$ cat config.mk
export PLATFORM = ihp-sg13g2
export DESIGN_NAME = wb_sram_ctrl_flat
export DESIGN_NICKNAME = d
export VERILOG_FILES = /design/src/rtl/wb_sram_ctrl_if.sv /design/src/rtl/wb_sram_ctrl.sv /design/src/flat_wrapper.sv
export SDC_FILE = /design/constraint.sdc
export NUM_CORES = 1
export LEC_CHECK = 0
export ABC_AREA = 1
export BUFFER_PORTS_ARGS = -buffer_cell sg13g2_buf_1
export CORE_UTILIZATION = 40
export DETAILED_ROUTE_END_ITERATION = 6
export GPL_TIMING_DRIVEN = 0
export PLACE_DENSITY_LB_ADDON = 0.25
export SLEW_MARGIN = 20
export SYNTH_ARGS = -nofsm -noshare
export SYNTH_HDL_FRONTEND = slang
export SYNTH_SLANG_ARGS = --single-unit
$ cat constraint.sdc
create_clock -name clk_i -period 1.4 [get_ports clk_i]
set_input_delay 0.07 -clock clk_i [delete_from_list [all_inputs] [get_ports clk_i]]
set_output_delay 0.07 -clock clk_i [all_outputs]
set_load 0.005 [all_outputs]
$ cat src/rtl/wb_sram_ctrl_if.sv
// wb_sram_ctrl_if -- Wishbone classic bus bundle between a 32-bit-address /
// 16-bit-data master and the SRAM controller.
//   adr   : byte address (master -> slave)
//   dat_w : write data (master -> slave)
//   sel   : byte lanes, [1]=bits 15:8, [0]=bits 7:0 (master -> slave)
//   we, cyc, stb : classic cycle controls (master -> slave)
//   dat_r : read data (slave -> master)
//   ack   : transfer acknowledge (slave -> master)
interface wb_sram_ctrl_if;
  logic [31:0] adr;
  logic [15:0] dat_w;
  logic [1:0]  sel;
  logic        we;
  logic        cyc;
  logic        stb;
  logic [15:0] dat_r;
  logic        ack;

  modport master (
    output adr, dat_w, sel, we, cyc, stb,
    input  dat_r, ack
  );

  modport slave (
    input  adr, dat_w, sel, we, cyc, stb,
    output dat_r, ack
  );
endinterface

$ cat src/rtl/wb_sram_ctrl.sv
// wb_sram_ctrl -- Wishbone classic slave driving an asynchronous 16-bit SRAM.
// One access per Wishbone cycle: a read holds ce_n/oe_n low for RD_WAIT
// cycles, a write pulses we_n for WR_WAIT cycles followed by one hold cycle.
// Every output comes straight from a flop.
//   clk_i, rst_n_i : clock, asynchronous active-low reset
//   wb             : Wishbone slave bundle (wb_sram_ctrl_if.slave)
//   sram_adr_o     : SRAM word address
//   sram_dq_o/_i   : SRAM data out / in, sram_dq_oe_o = pad output enable
//   sram_*_n_o     : active-low chip/output/write/upper/lower byte strobes
//   busy_o         : high whenever the controller is not idle
//
// state | meaning
// IDLE  | waiting for cyc&stb, request fields latched on acceptance
// READ  | ce_n/oe_n low, data sampled when the counter reaches zero
// WRITE | ce_n/we_n low, data driven onto the pads
// HOLD  | we_n released, address/data still driven for hold time
// ACK   | one-cycle acknowledge, all strobes high
module wb_sram_ctrl #(
  parameter int ADDR_W  = 18,
  parameter int RD_WAIT = 2,
  parameter int WR_WAIT = 2
) (
  input  logic              clk_i,
  input  logic              rst_n_i,
  wb_sram_ctrl_if.slave     wb,
  output logic [ADDR_W-1:0] sram_adr_o,
  output logic [15:0]       sram_dq_o,
  input  logic [15:0]       sram_dq_i,
  output logic              sram_dq_oe_o,
  output logic              sram_ce_n_o,
  output logic              sram_oe_n_o,
  output logic              sram_we_n_o,
  output logic              sram_ub_n_o,
  output logic              sram_lb_n_o,
  output logic              busy_o
);

  typedef enum logic [2:0] {
    IDLE  = 3'd0,
    READ  = 3'd1,
    WRITE = 3'd2,
    HOLD  = 3'd3,
    ACK   = 3'd4
  } state_t;

  localparam logic [3:0] RD_CNT = 4'(RD_WAIT - 1);
  localparam logic [3:0] WR_CNT = 4'(WR_WAIT - 1);

  state_t            state_q, state_d;
  logic [3:0]        cnt_q, cnt_d;
  logic              abort_q, abort_d;
  logic [ADDR_W-1:0] adr_q, adr_d;
  logic [15:0]       wdat_q, wdat_d;
  logic [1:0]        sel_q, sel_d;
  logic [15:0]       rdat_q, rdat_d;
  logic              ack_q, ack_d;
  logic              busy_q, busy_d;
  logic              dq_oe_q, dq_oe_d;
  logic              ce_n_q, ce_n_d;
  logic              oe_n_q, oe_n_d;
  logic              we_n_q, we_n_d;
  logic              ub_n_q, ub_n_d;
  logic              lb_n_q, lb_n_d;

  // Address bits outside the word range are decoded externally.
  logic unused_adr;
  assign unused_adr = ^{wb.adr[31:ADDR_W+1], wb.adr[0]};

  always_comb begin
    state_d = state_q;
    cnt_d   = cnt_q;
    abort_d = abort_q;
    adr_d   = adr_q;
    wdat_d  = wdat_q;
    sel_d   = sel_q;
    rdat_d  = rdat_q;

    case (state_q)
      IDLE: begin
        abort_d = 1'b0;
        if (wb.cyc && wb.stb) begin
          adr_d  = wb.adr[ADDR_W:1];
          wdat_d = wb.dat_w;
          sel_d  = wb.sel;
          if (wb.we) begin
            state_d = WRITE;
            cnt_d   = WR_CNT;
          end else begin
            state_d = READ;
            cnt_d   = RD_CNT;
          end
        end
      end
      READ: begin
        // A dropped cyc lets the SRAM cycle finish but suppresses the ack.
        abort_d = abort_q | ~wb.cyc;
        if (cnt_q == 4'd0) begin
          rdat_d  = sram_dq_i;
          state_d = abort_d ? IDLE : ACK;
        end else begin
          cnt_d = cnt_q - 4'd1;
        end
      end
      WRITE: begin
        abort_d = abort_q | ~wb.cyc;
        if (cnt_q == 4'd0) begin
          state_d = HOLD;
        end else begin
          cnt_d = cnt_q - 4'd1;
        end
      end
      HOLD: begin
        abort_d = abort_q | ~wb.cyc;
        state_d = abort_d ? IDLE : ACK;
      end
      ACK: begin
        state_d = IDLE;
      end
      default: begin
        state_d = IDLE;
      end
    endcase
  end

  // Strobes are decoded from the next state so they can be registered
  // and still line up with the state they belong to.
  always_comb begin
    ce_n_d  = 1'b1;
    oe_n_d  = 1'b1;
    we_n_d  = 1'b1;
    ub_n_d  = 1'b1;
    lb_n_d  = 1'b1;
    dq_oe_d = 1'b0;
    ack_d   = 1'b0;
    busy_d  = (state_d != IDLE);

    case (state_d)
      READ: begin
        ce_n_d = 1'b0;
        oe_n_d = 1'b0;
        ub_n_d = ~sel_d[1];
        lb_n_d = ~sel_d[0];
      end
      WRITE: begin
        ce_n_d  = 1'b0;
        we_n_d  = 1'b0;
        dq_oe_d = 1'b1;
        ub_n_d  = ~sel_d[1];
        lb_n_d  = ~sel_d[0];
      end
      HOLD: begin
        ce_n_d  = 1'b0;
        dq_oe_d = 1'b1;
        ub_n_d  = ~sel_d[1];
        lb_n_d  = ~sel_d[0];
      end
      ACK: begin
        ack_d = 1'b1;
      end
      default: begin
      end
    endcase
  end

  always_ff @(posedge clk_i or negedge rst_n_i) begin
    if (!rst_n_i) begin
      state_q <= IDLE;
      cnt_q   <= 4'd0;
      abort_q <= 1'b0;
      adr_q   <= '0;
      wdat_q  <= 16'h0000;
      sel_q   <= 2'b00;
      rdat_q  <= 16'h0000;
      ack_q   <= 1'b0;
      busy_q  <= 1'b0;
      dq_oe_q <= 1'b0;
      ce_n_q  <= 1'b1;
      oe_n_q  <= 1'b1;
      we_n_q  <= 1'b1;
      ub_n_q  <= 1'b1;
      lb_n_q  <= 1'b1;
    end else begin
      state_q <= state_d;
      cnt_q   <= cnt_d;
      abort_q <= abort_d;
      adr_q   <= adr_d;
      wdat_q  <= wdat_d;
      sel_q   <= sel_d;
      rdat_q  <= rdat_d;
      ack_q   <= ack_d;
      busy_q  <= busy_d;
      dq_oe_q <= dq_oe_d;
      ce_n_q  <= ce_n_d;
      oe_n_q  <= oe_n_d;
      we_n_q  <= we_n_d;
      ub_n_q  <= ub_n_d;
      lb_n_q  <= lb_n_d;
    end
  end

  assign wb.dat_r     = rdat_q;
  assign wb.ack       = ack_q;
  assign sram_adr_o   = adr_q;
  assign sram_dq_o    = wdat_q;
  assign sram_dq_oe_o = dq_oe_q;
  assign sram_ce_n_o  = ce_n_q;
  assign sram_oe_n_o  = oe_n_q;
  assign sram_we_n_o  = we_n_q;
  assign sram_ub_n_o  = ub_n_q;
  assign sram_lb_n_o  = lb_n_q;
  assign busy_o       = busy_q;

endmodule
$ cat src/flat_wrapper.sv
// flat-port wrapper written by rule: the top's interface ports become plain ports
module wb_sram_ctrl_flat 
#(
  parameter int ADDR_W  = 18,
  parameter int RD_WAIT = 2,
  parameter int WR_WAIT = 2
)
  (clk_i, rst_n_i, sram_adr_o, sram_dq_o, sram_dq_i, sram_dq_oe_o, sram_ce_n_o, sram_oe_n_o, sram_we_n_o, sram_ub_n_o, sram_lb_n_o, busy_o, wb_adr, wb_dat_w, wb_sel, wb_we, wb_cyc, wb_stb, wb_dat_r, wb_ack);
  wb_sram_ctrl_if wb_i ();
  input  logic clk_i;
  input  logic rst_n_i;
  output logic [ADDR_W-1:0] sram_adr_o;
  output logic [15:0] sram_dq_o;
  input  logic [15:0] sram_dq_i;
  output logic sram_dq_oe_o;
  output logic sram_ce_n_o;
  output logic sram_oe_n_o;
  output logic sram_we_n_o;
  output logic sram_ub_n_o;
  output logic sram_lb_n_o;
  output logic busy_o;
  input wire logic [$bits(wb_i.adr)-1:0] wb_adr;
  input wire logic [$bits(wb_i.dat_w)-1:0] wb_dat_w;
  input wire logic [$bits(wb_i.sel)-1:0] wb_sel;
  input wire logic [$bits(wb_i.we)-1:0] wb_we;
  input wire logic [$bits(wb_i.cyc)-1:0] wb_cyc;
  input wire logic [$bits(wb_i.stb)-1:0] wb_stb;
  output wire logic [$bits(wb_i.dat_r)-1:0] wb_dat_r;
  output wire logic [$bits(wb_i.ack)-1:0] wb_ack;
  assign wb_i.adr = wb_adr;
  assign wb_i.dat_w = wb_dat_w;
  assign wb_i.sel = wb_sel;
  assign wb_i.we = wb_we;
  assign wb_i.cyc = wb_cyc;
  assign wb_i.stb = wb_stb;
  assign wb_dat_r = wb_i.dat_r;
  assign wb_ack = wb_i.ack;
  wb_sram_ctrl #(.ADDR_W(ADDR_W), .RD_WAIT(RD_WAIT), .WR_WAIT(WR_WAIT)) u_core (.clk_i(clk_i), .rst_n_i(rst_n_i), .wb(wb_i), .sram_adr_o(sram_adr_o), .sram_dq_o(sram_dq_o), .sram_dq_i(sram_dq_i), .sram_dq_oe_o(sram_dq_oe_o), .sram_ce_n_o(sram_ce_n_o), .sram_oe_n_o(sram_oe_n_o), .sram_we_n_o(sram_we_n_o), .sram_ub_n_o(sram_ub_n_o), .sram_lb_n_o(sram_lb_n_o), .busy_o(busy_o));
endmodule
=== Yosys cells after proc, flatten, opt, wreduce, memory -nomap -nowiden ===
Cells that the tools add are included.

* Input port bits: 71
* Register bits after elaboration: 68
* Output and inout bits: 58

* Mux-type cells: 19
* Eq/ne operators: 9
* Reduce and logical (&&, ||, !) cells: 13
* Bitwise operators: 4
* Add/sub/neg operators: 1

{| class="wikitable"
|+ Operators by type and width
! cell !! count
|-
| $eq 3x2->1 const B || 4
|-
| $mux 3 || 4
|-
| $pmux 3 s4 || 1
|-
| $mux 4 || 2
|-
| $pmux 4 s2 || 1
|-
| $mux 1 || 7
|-
| $eq 3x1->1 const B || 2
|-
| $mux 2 || 3
|-
| $reduce_or 3->1 || 2
|-
| $logic_not 4->1 || 1
|-
| $reduce_and 2->1 || 2
|-
| $reduce_bool 2->1 || 2
|-
| $reduce_or 2->1 || 2
|-
| $sub 4x1->4 const B || 1
|-
| $eq 3x3->1 const B || 1
|-
| $logic_not 3->1 || 1
|-
| $not 1->1 || 3
|-
| $reduce_and 3->1 || 1
|-
| $reduce_bool 3->1 || 1
|-
| $ne 2x1->1 const B || 1
|-
| $ne 2x2->1 const B || 1
|-
| $pmux 1 s2 || 1
|-
| $logic_and 1x1->1 || 1
|-
| $or 1x1->1 || 1
|}

=== Depth between registers and ports, before layout ===
Gate-level depths: netlist (run 1).

* Word-level depth: 8
* Mapped depth: 8
* Depth with buffers taken out: 7

=== Worst setup path after synthesis (run 1) ===
No wires, ideal clock.

* Kind: register to register
* From: register u_core.cnt_q[0]
* To: register u_core.rdat_q[10], in the netlist u_core.wb.dat_r[10]
* Path slack: 0.421 ns
* Data required time: 1.278 ns
* Clock period less this slack: 0.979 ns
* Stages on the path, launching flop included: 7
* Buffers on the path: 2
* Arrival time: 0.858 ns
* Path through: dfrbpq_1 > nor2_1 > nand3_1 > nor2_1 > buf_8 > buf_8 > mux2_1

* Word-level cells in the longest chain between the ends: 2

{| class="wikitable"
|+ RTL lines
! element !! line !! RTL
|-
| start: declaration || wb_sram_ctrl.sv:50 || <nowiki>logic [3:0] cnt_q, cnt_d;</nowiki>
|-
| start signal: assignment || wb_sram_ctrl.sv:184 || <nowiki>cnt_q <= cnt_d;</nowiki>
|-
| $logic_not 4->1 || wb_sram_ctrl.sv:97 || <nowiki>if (cnt_q == 4'd0) begin</nowiki>
|-
| $reduce_and 2->1 (no source line) || n/a ||
|-
| end signal: assignment || wb_sram_ctrl.sv:189 || <nowiki>rdat_q <= rdat_d;</nowiki>
|-
| end: declaration || wb_sram_ctrl.sv:55 || <nowiki>logic [15:0] rdat_q, rdat_d;</nowiki>
|}

No other way between the ends.
A chain may end at the register's enable or synchronous reset.

==> results of run 1 <==
-- final cells by class --
type | instances | area (sq um)
Timing Repair Buffer | 185 | 1840
Clock buffer | 17 | 392
Inverter | 18 | 98.0
Multi-Input combinational cell | 104 | 1370
Sequential cell | 66 | 3230
Buffer | 7 | 102
Clock inverter | 14 | 76.2
Fill cell | 553 | 4430
-- flip-flops by register name (all words and copies together) (netlist names) --
name	count
u_core.sram_adr_o	18
u_core.sram_ce_n_o	1
u_core.sel_q	2
u_core.busy_o	1
u_core.sram_ub_n_o	1
u_core.sram_lb_n_o	1
u_core.wb.dat_r	16
u_core.sram_dq_o	16
u_core.abort_q	1
u_core.sram_oe_n_o	1
u_core.sram_we_n_o	1
u_core.state_q	2
u_core.cnt_q	4
u_core.wb.ack	1
-- cell families (layout without fill, tap and decap cells) --
| family | after synthesis | in the layout | share of synthesized area (%) |
|---|---|---|---|
| simple gates | 42 | 42 | 7.14 |
| xor+xnor | 1 | 1 | 0.302 |
| compound gates | 11 | 11 | 2.15 |
| flops | 66 | 66 | 67.3 |
| buf+inv | 25 | 241 | 4.16 |
| mux | 50 | 50 | 18.9 |
-- worst max-delay path, stage by stage (launching register included) --
cell and delay (ps):
dfrbpq_1 220, nor2_2 60, inv_1 70, nor2_2 50, nand2_2 60, buf_4 100
buf_2 130, buf_4 130, buf_2 140, mux2_1 200
-- through the flow --
step | setup WS, ps | cell area (sq um)
after floorplan | 421 | 4800
after global placement | -476 | 5630
after detailed placement | -95.3 | 5740
after CTS | 39.5 | 7100
after global routing | 11.5 | 7110
final | 118 | 7110
-- power by group through the flow --
stage / Clock [mW] / Sequential (mW) / Combinational [mW]
after global placement: 0 / 4.07 / 1.56
final: 1.46 / 4.06 / 1.68
after global routing: 1.58 / 4.14 / 1.88
after CTS: 1.48 / 4.05 / 1.70
after detailed placement: 0 / 4.08 / 1.59
after floorplan: 0 / 4.07 / 0.854
-- synth_stat cells --
cell type and number:
xor2_1 1, buf_2 2, buf_8 2, buf_1 1, a21o_1 1, nor2_2 3, a21oi_1 5, mux2_1 50
nand3_1 8, buf_4 2, nor3_1 1, inv_1 18, nor2_1 8, nand2b_1 4, nand2_1 17, nand2_2 1
o21ai_1 5, dfrbpq_1 66
-- timing repair --
item / CTS / global route
setup buffers: 0 / 1
gates resized for setup: 2 / 1
gates cloned: 0 / 0
pin swaps: 0 / 1
hold endpoints to repair: 58 / 0
hold buffers: 54 / 0
endpoints found under the setup margin: 8 / 16
-- routing by layer --
metal / global-route usage, % / share of wire [%] / vias up
Metal5: 0 / 0 / -
Metal4: 0.175 / 1.2 / 0
Metal3: 10.9 / 42 / 16
Metal2: 19.5 / 57 / 972
Metal1: - / - / 1132
-- worst paths after layout --
check / startpoint / to / slack [ps] / depth (start not counted)
max: u_core.wb.ack$_DFF_PN0_ / u_core.sram_dq_o[11]$_DFFE_PN0P_ / 120 / 9
min: wb_stb / u_core.sram_ce_n_o$_DFF_PN1_ / 100 / 5
max reg2reg: u_core.wb.ack$_DFF_PN0_ / u_core.sram_dq_o[11]$_DFFE_PN0P_ / 120 / 9
min reg2reg: u_core.abort_q$_DFFE_PN0P_ / u_core.abort_q$_DFFE_PN0P_ / 300 / 2
max in group asynchronous: rst_n_i / u_core.sram_ub_n_o$_DFF_PN1_ / 700 / 4
min in group asynchronous: rst_n_i / u_core.sram_oe_n_o$_DFF_PN1_ / 170 / 2
==> results.ini, run 1 <==
[finish]
fin_util_pct = 61.6
drive_gt1_share_pct = 7.30
final_net_count = 470
final_cells = 411
final_common_cell = buf_1
final_cell_mix = buf_1 (129), dfrbpq_1 (66), dlygate4sd3_1 (54), mux2_1 (50), inv_1 (32)
antennaDiodeCount = 0
area_growth_syn_to_layout_pct = 48.0

[power]
ir_drop_mv = 14.9
power_mw = 7.20
comb_power_share_pct = 23.3
pwr-share-clk_pct = 20.3
pwr-share-seq_pct = 56.4
power_density_nw_per_um2 = 1010
leakage_nw = 340
swShare_pct = 21.9
intPower_mw = 5.62
p_sw_mw = 1.58

[timing]
period_needed_ps = 1280
slew_violations = 0
whs_ps = 95.8
rsz0062_at_grt = no
timing_hold_violations_final = 0
max_slew_margin_pct = 90.0
drv_fanout = 1
fmax_mhz = 780
setup_tns_ps = 0
fin_skew_ps = 2.34
setup_viol = 0
tightestPinTransition_ps = 251
min_period_over_period_pct = 91.6

[route]
drt_iter0_markers = 101
first_pass_iters = 4
antenna_left = 0
via_per_inst = 5.16
routed_wl_mm = 10.9
via_count = 2120
wl_metal3_mm = 4.56
avgRoutedWirePerCell_microns = 26.6
drc = 0
wl_metal4_microns = 126
metal2_length_mm = 6.24

[cts]
cts_tree = done
clkTransAtPathRegs_ps = 30
clkLatencyLatePin_ps = 330
cts_buffers = 17
cts_root_buffer = buf_4
htree_levels = 4
cts_sinks = 66
cts_max_path_buffers = 2

[global_routing]
grt_pass1_vias = 2334
grt_max_degree = 17
gr-total-overflow = 0
antenna_found_initial = 0
grt_pass1_wl_mm = 16.9
track_usage_pct = 7.36

[logic_synthesis]
synth.area.top_cells = dfrbpq_1 (67%), mux2_1 (19%), nand2_1 (2.6%)
yosysTopAreaCell = dfrbpq_1
ys_ff_latch = 66
synthCells = 195
synth_top_area_share_pct = 67.3
syn-cell-area_sq_um = 4800
ys_seq_area_share_pct = 67.3
synth_nets = 266
synth_cell_types = 18
postSynthAreaPerCell_sq_um = 24.6
yosys_warnings = 1

[place]
place_hpwl_mm = 7.62
place_inst = 325
globalplace.congestion = 0.545
portBuffers = 114

[hold_path]
hold_path.class = in -> reg

[outcome]
status = complete, but fails checks
violations = max-fanout violations

[worst_setup_path]
cp_data_required_time_ps = 1610
criticalPathCategory = reg -> reg
cp.arrival_ps = 1490
endpoint_kind = flip-flop
path_max_fanout = 8
critPathLaunchType = flip-flop

[floorplan]
die_area_sq_um = 20900
core_area_sq_um = 11500
ios = 129
die_w_microns = 145
num_rows = 28
tapCellCount = 0
start_util_pct = 41.6
die_h_microns = 145

[flow_run]
max_cap_viol_count = 0

No activity file was read; power rests on OpenSTA's default activity.
==> run 2: changes to the inputs <==
ABC_AREA = 0   (was 1)
==> run 2 against run 1 <==
Compared with the run above:
- the run still ends with max-fanout violations unresolved
- sequential power is essentially flat
- core utilization is essentially flat
- setup slack lost 27 ps
- non-clock buffer count grew 3
- power grew 0.96%
==> results.ini, run 2 <==
[worst_setup_path]
regToRegSetupSlack_ps = 90  ; -30 ps
slowest_stage = mux2_1
path_cells = buf_4, buf_2, nor3_2, nand2_1, buf_4, buf_2, buf_4, buf_2, mux2_1
endpoint = u_core.sram_adr_o[17]$_DFFE_PN0P_
endpoint_kind = flip-flop
worstSetupStartpoint = u_core.state_q[0]$_DFF_PN0_
cp_data_required_time_ps = 1620  ; about the same
r2r-end = u_core.sram_adr_o[17]$_DFFE_PN0P_
path_max_fanout = 8  ; unchanged
cp.arrival_ps = 1530  ; +40 ps
slowest_delay_ps = 190  ; -30 ps
crit_family = buffers and inverters
worstReg2RegStart = u_core.state_q[0]$_DFF_PN0_
critPathLaunchType = flip-flop
cp.depth = 9  ; unchanged
critPathBufInv = 6  ; +1
r2r_cells = 9  ; unchanged
criticalPathCategory = reg -> reg

[global_routing]
antenna_found_initial = 0  ; unchanged
grt_pass1_wl_mm = 16.3  ; -3.5%
gr-total-overflow = 0  ; unchanged
grt_max_degree = 17  ; unchanged
track_usage_pct = 7.05  ; -0.31 points
grt_pass1_vias = 2368  ; +1.5%

[route]
drt_iter0_markers = 120  ; +19%
via_per_inst = 5.08  ; -1.6%
avgRoutedWirePerCell_microns = 25.6  ; -3.9%
routed_wl_mm = 10.3  ; -5.5%
wl_metal4_microns = 177  ; +40%
via_count = 2051  ; -3.3%
drc = 0  ; unchanged
first_pass_iters = 4  ; unchanged
metal2_length_mm = 5.42  ; -13%
wl_metal3_mm = 4.72  ; +3.5%
antenna_left = 0  ; unchanged

[place]
portBuffers = 114  ; unchanged
place_inst = 319  ; -1.8%
globalplace.congestion = 0.557  ; +2.3%
place_ws_ps = -229  ; -133 ps
place_hpwl_mm = 7.35  ; -3.6%

[power]
power_mw = 7.27  ; +0.96%
power_density_nw_per_um2 = 1010  ; about the same
leakage_nw = 343  ; +0.69%
ir_drop_mv = 12.3  ; -17%

[floorplan]
die_h_microns = 145  ; +0.46%
start_util_pct = 41.8  ; +0.14 points
die_w_microns = 145  ; +0.46%
num_rows = 28  ; unchanged
tapCellCount = 0  ; unchanged
ios = 129  ; unchanged
core_area_sq_um = 11600  ; +0.88%
die_area_sq_um = 21100  ; +0.92%

[timing]
fmax_mhz = 764  ; -2.1%
setup_tns_ps = 0  ; unchanged
min_period_over_period_pct = 93.5  ; +1.9 points
drv_fanout = 1  ; unchanged
setup_viol = 0  ; unchanged
rsz0062_at_grt = no
worst_slack_ps = 90.5  ; -27.3 ps
period_needed_ps = 1310  ; +27.3 ps
slew_violations = 0  ; unchanged
max_slew_margin_pct = 88.0  ; -2.0 points
tightestPinTransition_ps = 301  ; +50.2 ps
fin_skew_ps = 9.80  ; +7.46 ps
timing_hold_violations_final = 0  ; unchanged

[logic_synthesis]
yosysMostFrequentCell = dfrbpq_1
syn-cell-area_sq_um = 4860  ; +1.2%
ys.flop_type = dfrbpq_1
synth_commonest_cells = dfrbpq_1 (66), mux2_1 (50), inv_1 (11)
synth_top_area_share_pct = 66.5  ; -0.80 points
ys_ff_latch = 66  ; unchanged
synth.area.top_cells = dfrbpq_1 (67%), mux2_1 (19%), buf_4 (1.8%)
synthCells = 187  ; -4.1%
postSynthAreaPerCell_sq_um = 26.0  ; +5.5%
yosysTopAreaCell = dfrbpq_1
synth_cell_types = 24  ; +6
synth_nets = 258  ; -3.0%
ys_seq_area_share_pct = 66.5  ; -0.80 points
yosys_warnings = 1  ; unchanged

[finish]
final_cells = 404  ; -1.7%
drive_gt1_share_pct = 9.16  ; +1.9 points
final_cell_mix = buf_1 (127), dfrbpq_1 (66), dlygate4sd3_1 (53), mux2_1 (50), inv_1 (25)
fin_util_pct = 61.6  ; about the same
antennaDiodeCount = 0  ; unchanged
final_common_cell = buf_1
largest_reg_flops = 18  ; unchanged
area_growth_syn_to_layout_pct = 47.5
final_net_count = 463  ; -1.5%

[cts]
cts_max_path_buffers = 2  ; unchanged
cts_buffers = 17  ; unchanged
cts_sinks = 66  ; unchanged
htree_levels = 4  ; unchanged
cts_root_buffer = buf_4
clkTransAtPathRegs_ps = 30  ; about the same
clkLatencyLatePin_ps = 340  ; about the same
cts_tree = done

[outcome]
violations = max-fanout violations
status = complete, but fails checks

[hold_path]
hold_path.class = in -> reg

[flow_run]
max_cap_viol_count = 0  ; unchanged

[run 2: cell types whose count changed in the layout (fill, tap and decap cells not counted), sizes merged, moves of 5 or more]
cell   previous run  this run
nand2            18         5
inv              32        25
nand3             8         1
nor2             11         6
nor2b             0         5
nor3              1         6
[run 2: worst min-delay path, cell delays in order]
cell,delay (ps)
buf_1,90
inv_1,50
a21oi_1,80
nor2_1,30
[run 2: through the flow]
stage	hold WS [ps]	instance area, sq um
global placement	259	5690
CTS	15.3	7170
floorplan	167	4860
detailed placement	262	5820
global route	27.6	7170
finish	21.6	7170
[run 2: how the worst min path moves through the flow]
stage | start | endpoint | depth (start not counted)
after detailed placement | wb_adr[4] | u_core.sram_adr_o[3]$_DFFE_PN0P_ | 2
final | wb_cyc | u_core.abort_q$_DFFE_PN0P_ | 4
after global routing | wb_cyc | u_core.abort_q$_DFFE_PN0P_ | 4
after floorplan | rst_n_i | u_core.abort_q$_DFFE_PN0P_ | 0
after CTS | wb_stb | u_core.sram_oe_n_o$_DFF_PN1_ | 5
after global placement | sram_dq_i[10] | u_core.wb.dat_r[10]$_DFFE_PN0P_ | 2
[run 2: what timing repair did]
item,in CTS,in global routing
hold buffers,53,0
setup endpoints to repair,24,16
pin swaps,1,0
endpoints found under the hold margin,56,0
setup buffers,1,0
resized for setup,5,1
[run 2: cells by family after synthesis]
kind of cell,Yosys count,share of synthesized area (%)
AO/OA/AOI/OAI,13,2.46
XOR/XNOR,1,0.299
buffers and inverters,20,4.33
flip-flops,66,66.5
multiplexers,53,19.9
AND/OR/NAND/NOR,34,6.46
[run 2: final cells by class]
cell class / count / area (sq um)
flip-flops and latches: 66 / 3230
fillers: 561 / 4470
repair buffers: 186 / 1840
clock buffers: 17 / 392
plain buffers: 9 / 151
clock inverters: 14 / 76.2
inverters: 11 / 59.9
multi-input cells: 101 / 1420
[run 2: per-layer routing]
| layer | vias up | GRT usage [%] | share of wire (%) |
|---|---|---|---|
| Metal4 | 0 | 0.327 | 1.7 |
| Metal3 | 16 | 11.4 | 46 |
| Metal5 | - | 0 | 0 |
| Metal1 | 1121 | - | - |
| Metal2 | 914 | 17.2 | 53 |
[run 2: power breakdown]
part	internal [mW]	switching (mW)	total (mW)
sequential	3.77	0.264	4.04
combinational	1.10	0.724	1.82
clock	0.890	0.526	1.42
total	5.76	1.51	7.27
==> run 3: changes to the inputs <==
GPL_TIMING_DRIVEN = unset   (was 0)
==> run 3 against run 2 <==
Compared with the run above:
- largest power group unchanged
- critical path depth down 5
- setup slack better by 39 ps
- the run still ends with max-fanout violations unresolved
- die area unchanged
- critical endpoint is now u_core.wb.dat_r[10]$_DFFE_PN0P_
==> results.ini, run 3 (synthesis gave the netlist of run 2 again) <==
[power]
pwr-share-clk_pct = 19.6  ; about the same
leakage_nw = 342  ; -0.13%
pwr-share-seq_pct = 56.2  ; +0.7 points
p_sw_mw = 1.52  ; +0.32%
intPower_mw = 5.69  ; -1.2%
swShare_pct = 21.1  ; +0.25 points
ir_drop_mv = 7.44  ; -40%
power_density_nw_per_um2 = 1020  ; about the same
comb_power_share_pct = 24.1  ; -0.9 points

[finish]
final_cell_mix = buf_1 (130), dfrbpq_1 (66), dlygate4sd3_1 (54), mux2_1 (50), inv_1 (25)
design_area_sq_um = 7100  ; -0.96%
multiInputGateArea_sq_um = 1420  ; unchanged
final_net_count = 460  ; -0.65%
largest_reg_flops = 18  ; unchanged
final_common_cell = buf_1
regArea_sq_um = 3230  ; unchanged
drive_gt1_share_pct = 7.48  ; -1.7 points
area_growth_syn_to_layout_pct = 46.1
num-fill-cells = 580  ; +3.4%
antennaDiodeCount = 0  ; unchanged
final_cells = 401  ; -0.74%

[timing]
timing_hold_violations_final = 0  ; unchanged
setup_viol = 0  ; unchanged
rsz0062_at_grt = no
whs_ps = 37.1  ; +15.5 ps
fin_skew_ps = 2.14  ; -7.65 ps
slew_violations = 0  ; unchanged
max_slew_margin_pct = 89.0  ; +1.0 points
min_period_over_period_pct = 90.8  ; -2.8 points
worst_slack_ps = 129  ; +38.5 ps
period_needed_ps = 1270  ; -38.5 ps
fmax_mhz = 787  ; +3.0%
drv_fanout = 1  ; unchanged
tightestPinTransition_ps = 276  ; -25.0 ps
setup_tns_ps = 0  ; unchanged

[floorplan]
die_h_microns = 145  ; unchanged
tapCellCount = 0  ; unchanged
die_area_sq_um = 21100  ; unchanged
core_area_sq_um = 11600  ; unchanged
die_w_microns = 145  ; unchanged
num_rows = 28  ; unchanged
start_util_pct = 41.8  ; unchanged
ios = 129  ; unchanged

[flow_run]
max_cap_viol_count = 0  ; unchanged

[cts]
cts_sinks = 66  ; unchanged
htree_levels = 4  ; unchanged
cts_tree = done
clkLatencyLatePin_ps = 330  ; about the same
clkTransAtPathRegs_ps = 30  ; about the same
cts_root_buffer = buf_4
cts_max_path_buffers = 2  ; unchanged
cts_buffers = 17  ; unchanged

[route]
first_pass_iters = 4  ; unchanged
routed_wl_mm = 10.4  ; +0.76%
via_count = 2098  ; +2.3%
drc = 0  ; unchanged
via_per_inst = 5.23  ; +3.1%
metal2_length_mm = 5.70  ; +5.0%
avgRoutedWirePerCell_microns = 25.9  ; +1.5%
drt_iter0_markers = 56  ; -53%
wl_metal4_microns = 109  ; -38%
top_layer = Metal4
antenna_left = 0  ; unchanged
wl_metal3_mm = 4.60  ; -2.7%

[worst_setup_path]
critPathLaunchType = flip-flop
cp_data_required_time_ps = 1610  ; about the same
endpoint_kind = flip-flop
path_max_fanout = 8  ; unchanged
cp.arrival_ps = 1480  ; -50 ps
criticalPathCategory = reg -> reg

[place]
portBuffers = 114  ; unchanged
place_inst = 316  ; -0.94%
place_hpwl_mm = 7.34  ; -0.18%
globalplace.congestion = 0.559  ; +0.32%
place_ws_ps = 155  ; +383 ps
post_dp_cell_area_sq_um = 5750  ; -1.2%

[outcome]
violations = max-fanout violations
status = complete, but fails checks

[global_routing]
grt_max_degree = 17  ; unchanged
gr-total-overflow = 0  ; unchanged
antenna_found_initial = 0  ; unchanged
grt_pass1_wl_mm = 16.0  ; -1.6%
grt_pass1_vias = 2266  ; -4.3%
track_usage_pct = 7.01  ; -0.038 points

[hold_path]
hold_path.class = in -> reg

-- run 3: cell types whose count changed in the layout (fill, tap and decap cells not counted), sizes merged --
cell         before  now
dlygate4sd3      53   54
buf             159  155
-- run 3: worst max-delay path: stages, from the launching register on --
cell	delay, ps
dfrbpq_1	230
or4_1	290
or4_1	330
buf_4	160
mux2_1	140
-- run 3: final timing paths --
path	startpoint	end	slack, ps	cells after the start
hold reg to reg	u_core.abort_q$_DFFE_PN0P_	u_core.abort_q$_DFFE_PN0P_	290	2
min in group asynchronous	rst_n_i	u_core.wb.dat_r[14]$_DFFE_PN0P_	80	1
setup / recovery	u_core.cnt_q[0]$_DFFE_PN0P_	u_core.wb.dat_r[10]$_DFFE_PN0P_	130	4
setup reg to reg	u_core.cnt_q[0]$_DFFE_PN0P_	u_core.wb.dat_r[10]$_DFFE_PN0P_	130	4
hold / removal	wb_cyc	u_core.sram_oe_n_o$_DFF_PN1_	40	5
max in group asynchronous	rst_n_i	u_core.sram_adr_o[1]$_DFFE_PN0P_	980	3
-- run 3: area by class of cell --
cell class              instances  share of cell area (%)
multi-input cells             101                    19.9
flip-flops and latches         66                    45.5
clock inverters                14                    1.07
clock buffers                  17                    5.52
inverters                      11                   0.843
repair buffers                192                    27.1
-- run 3: power by group through the flow --
stage | clock [mW] | combinational, mW | sequential (mW)
after floorplan | 0 | 1.00 | 4.04
after detailed placement | 0 | 1.64 | 4.09
after global placement | 0 | 1.64 | 4.08
after CTS | 1.45 | 1.74 | 4.07
after global routing | 1.55 | 1.92 | 4.14
final | 1.42 | 1.74 | 4.05
-- run 3: per-stage QoR --
| step | power, mW | utilization (%) |
|---|---|---|
| 6_report | 7.21 | 61.0 |
| 5_1_grt | 7.61 | 61.0 |
| 4_1_cts | 7.25 | 60.9 |
| 3_5_place_dp | 5.73 | 49.4 |
| 3_3_place_gp | 5.71 | 49.4 |
| 2_1_floorplan | 5.05 | - |
-- run 3: layer usage --
metal | GRT usage, % | vias up
Metal5 | 0 | -
Metal3 | 10.9 | 24
Metal4 | 0 | 0
Metal1 | - | 1118
Metal2 | 18.0 | 956
-- run 3: repair_timing --
item	4_1_cts	5_1_grt
hold endpoints to repair	54	1
hold buffers	53	1
resized for setup	0	0
setup buffers	0	0
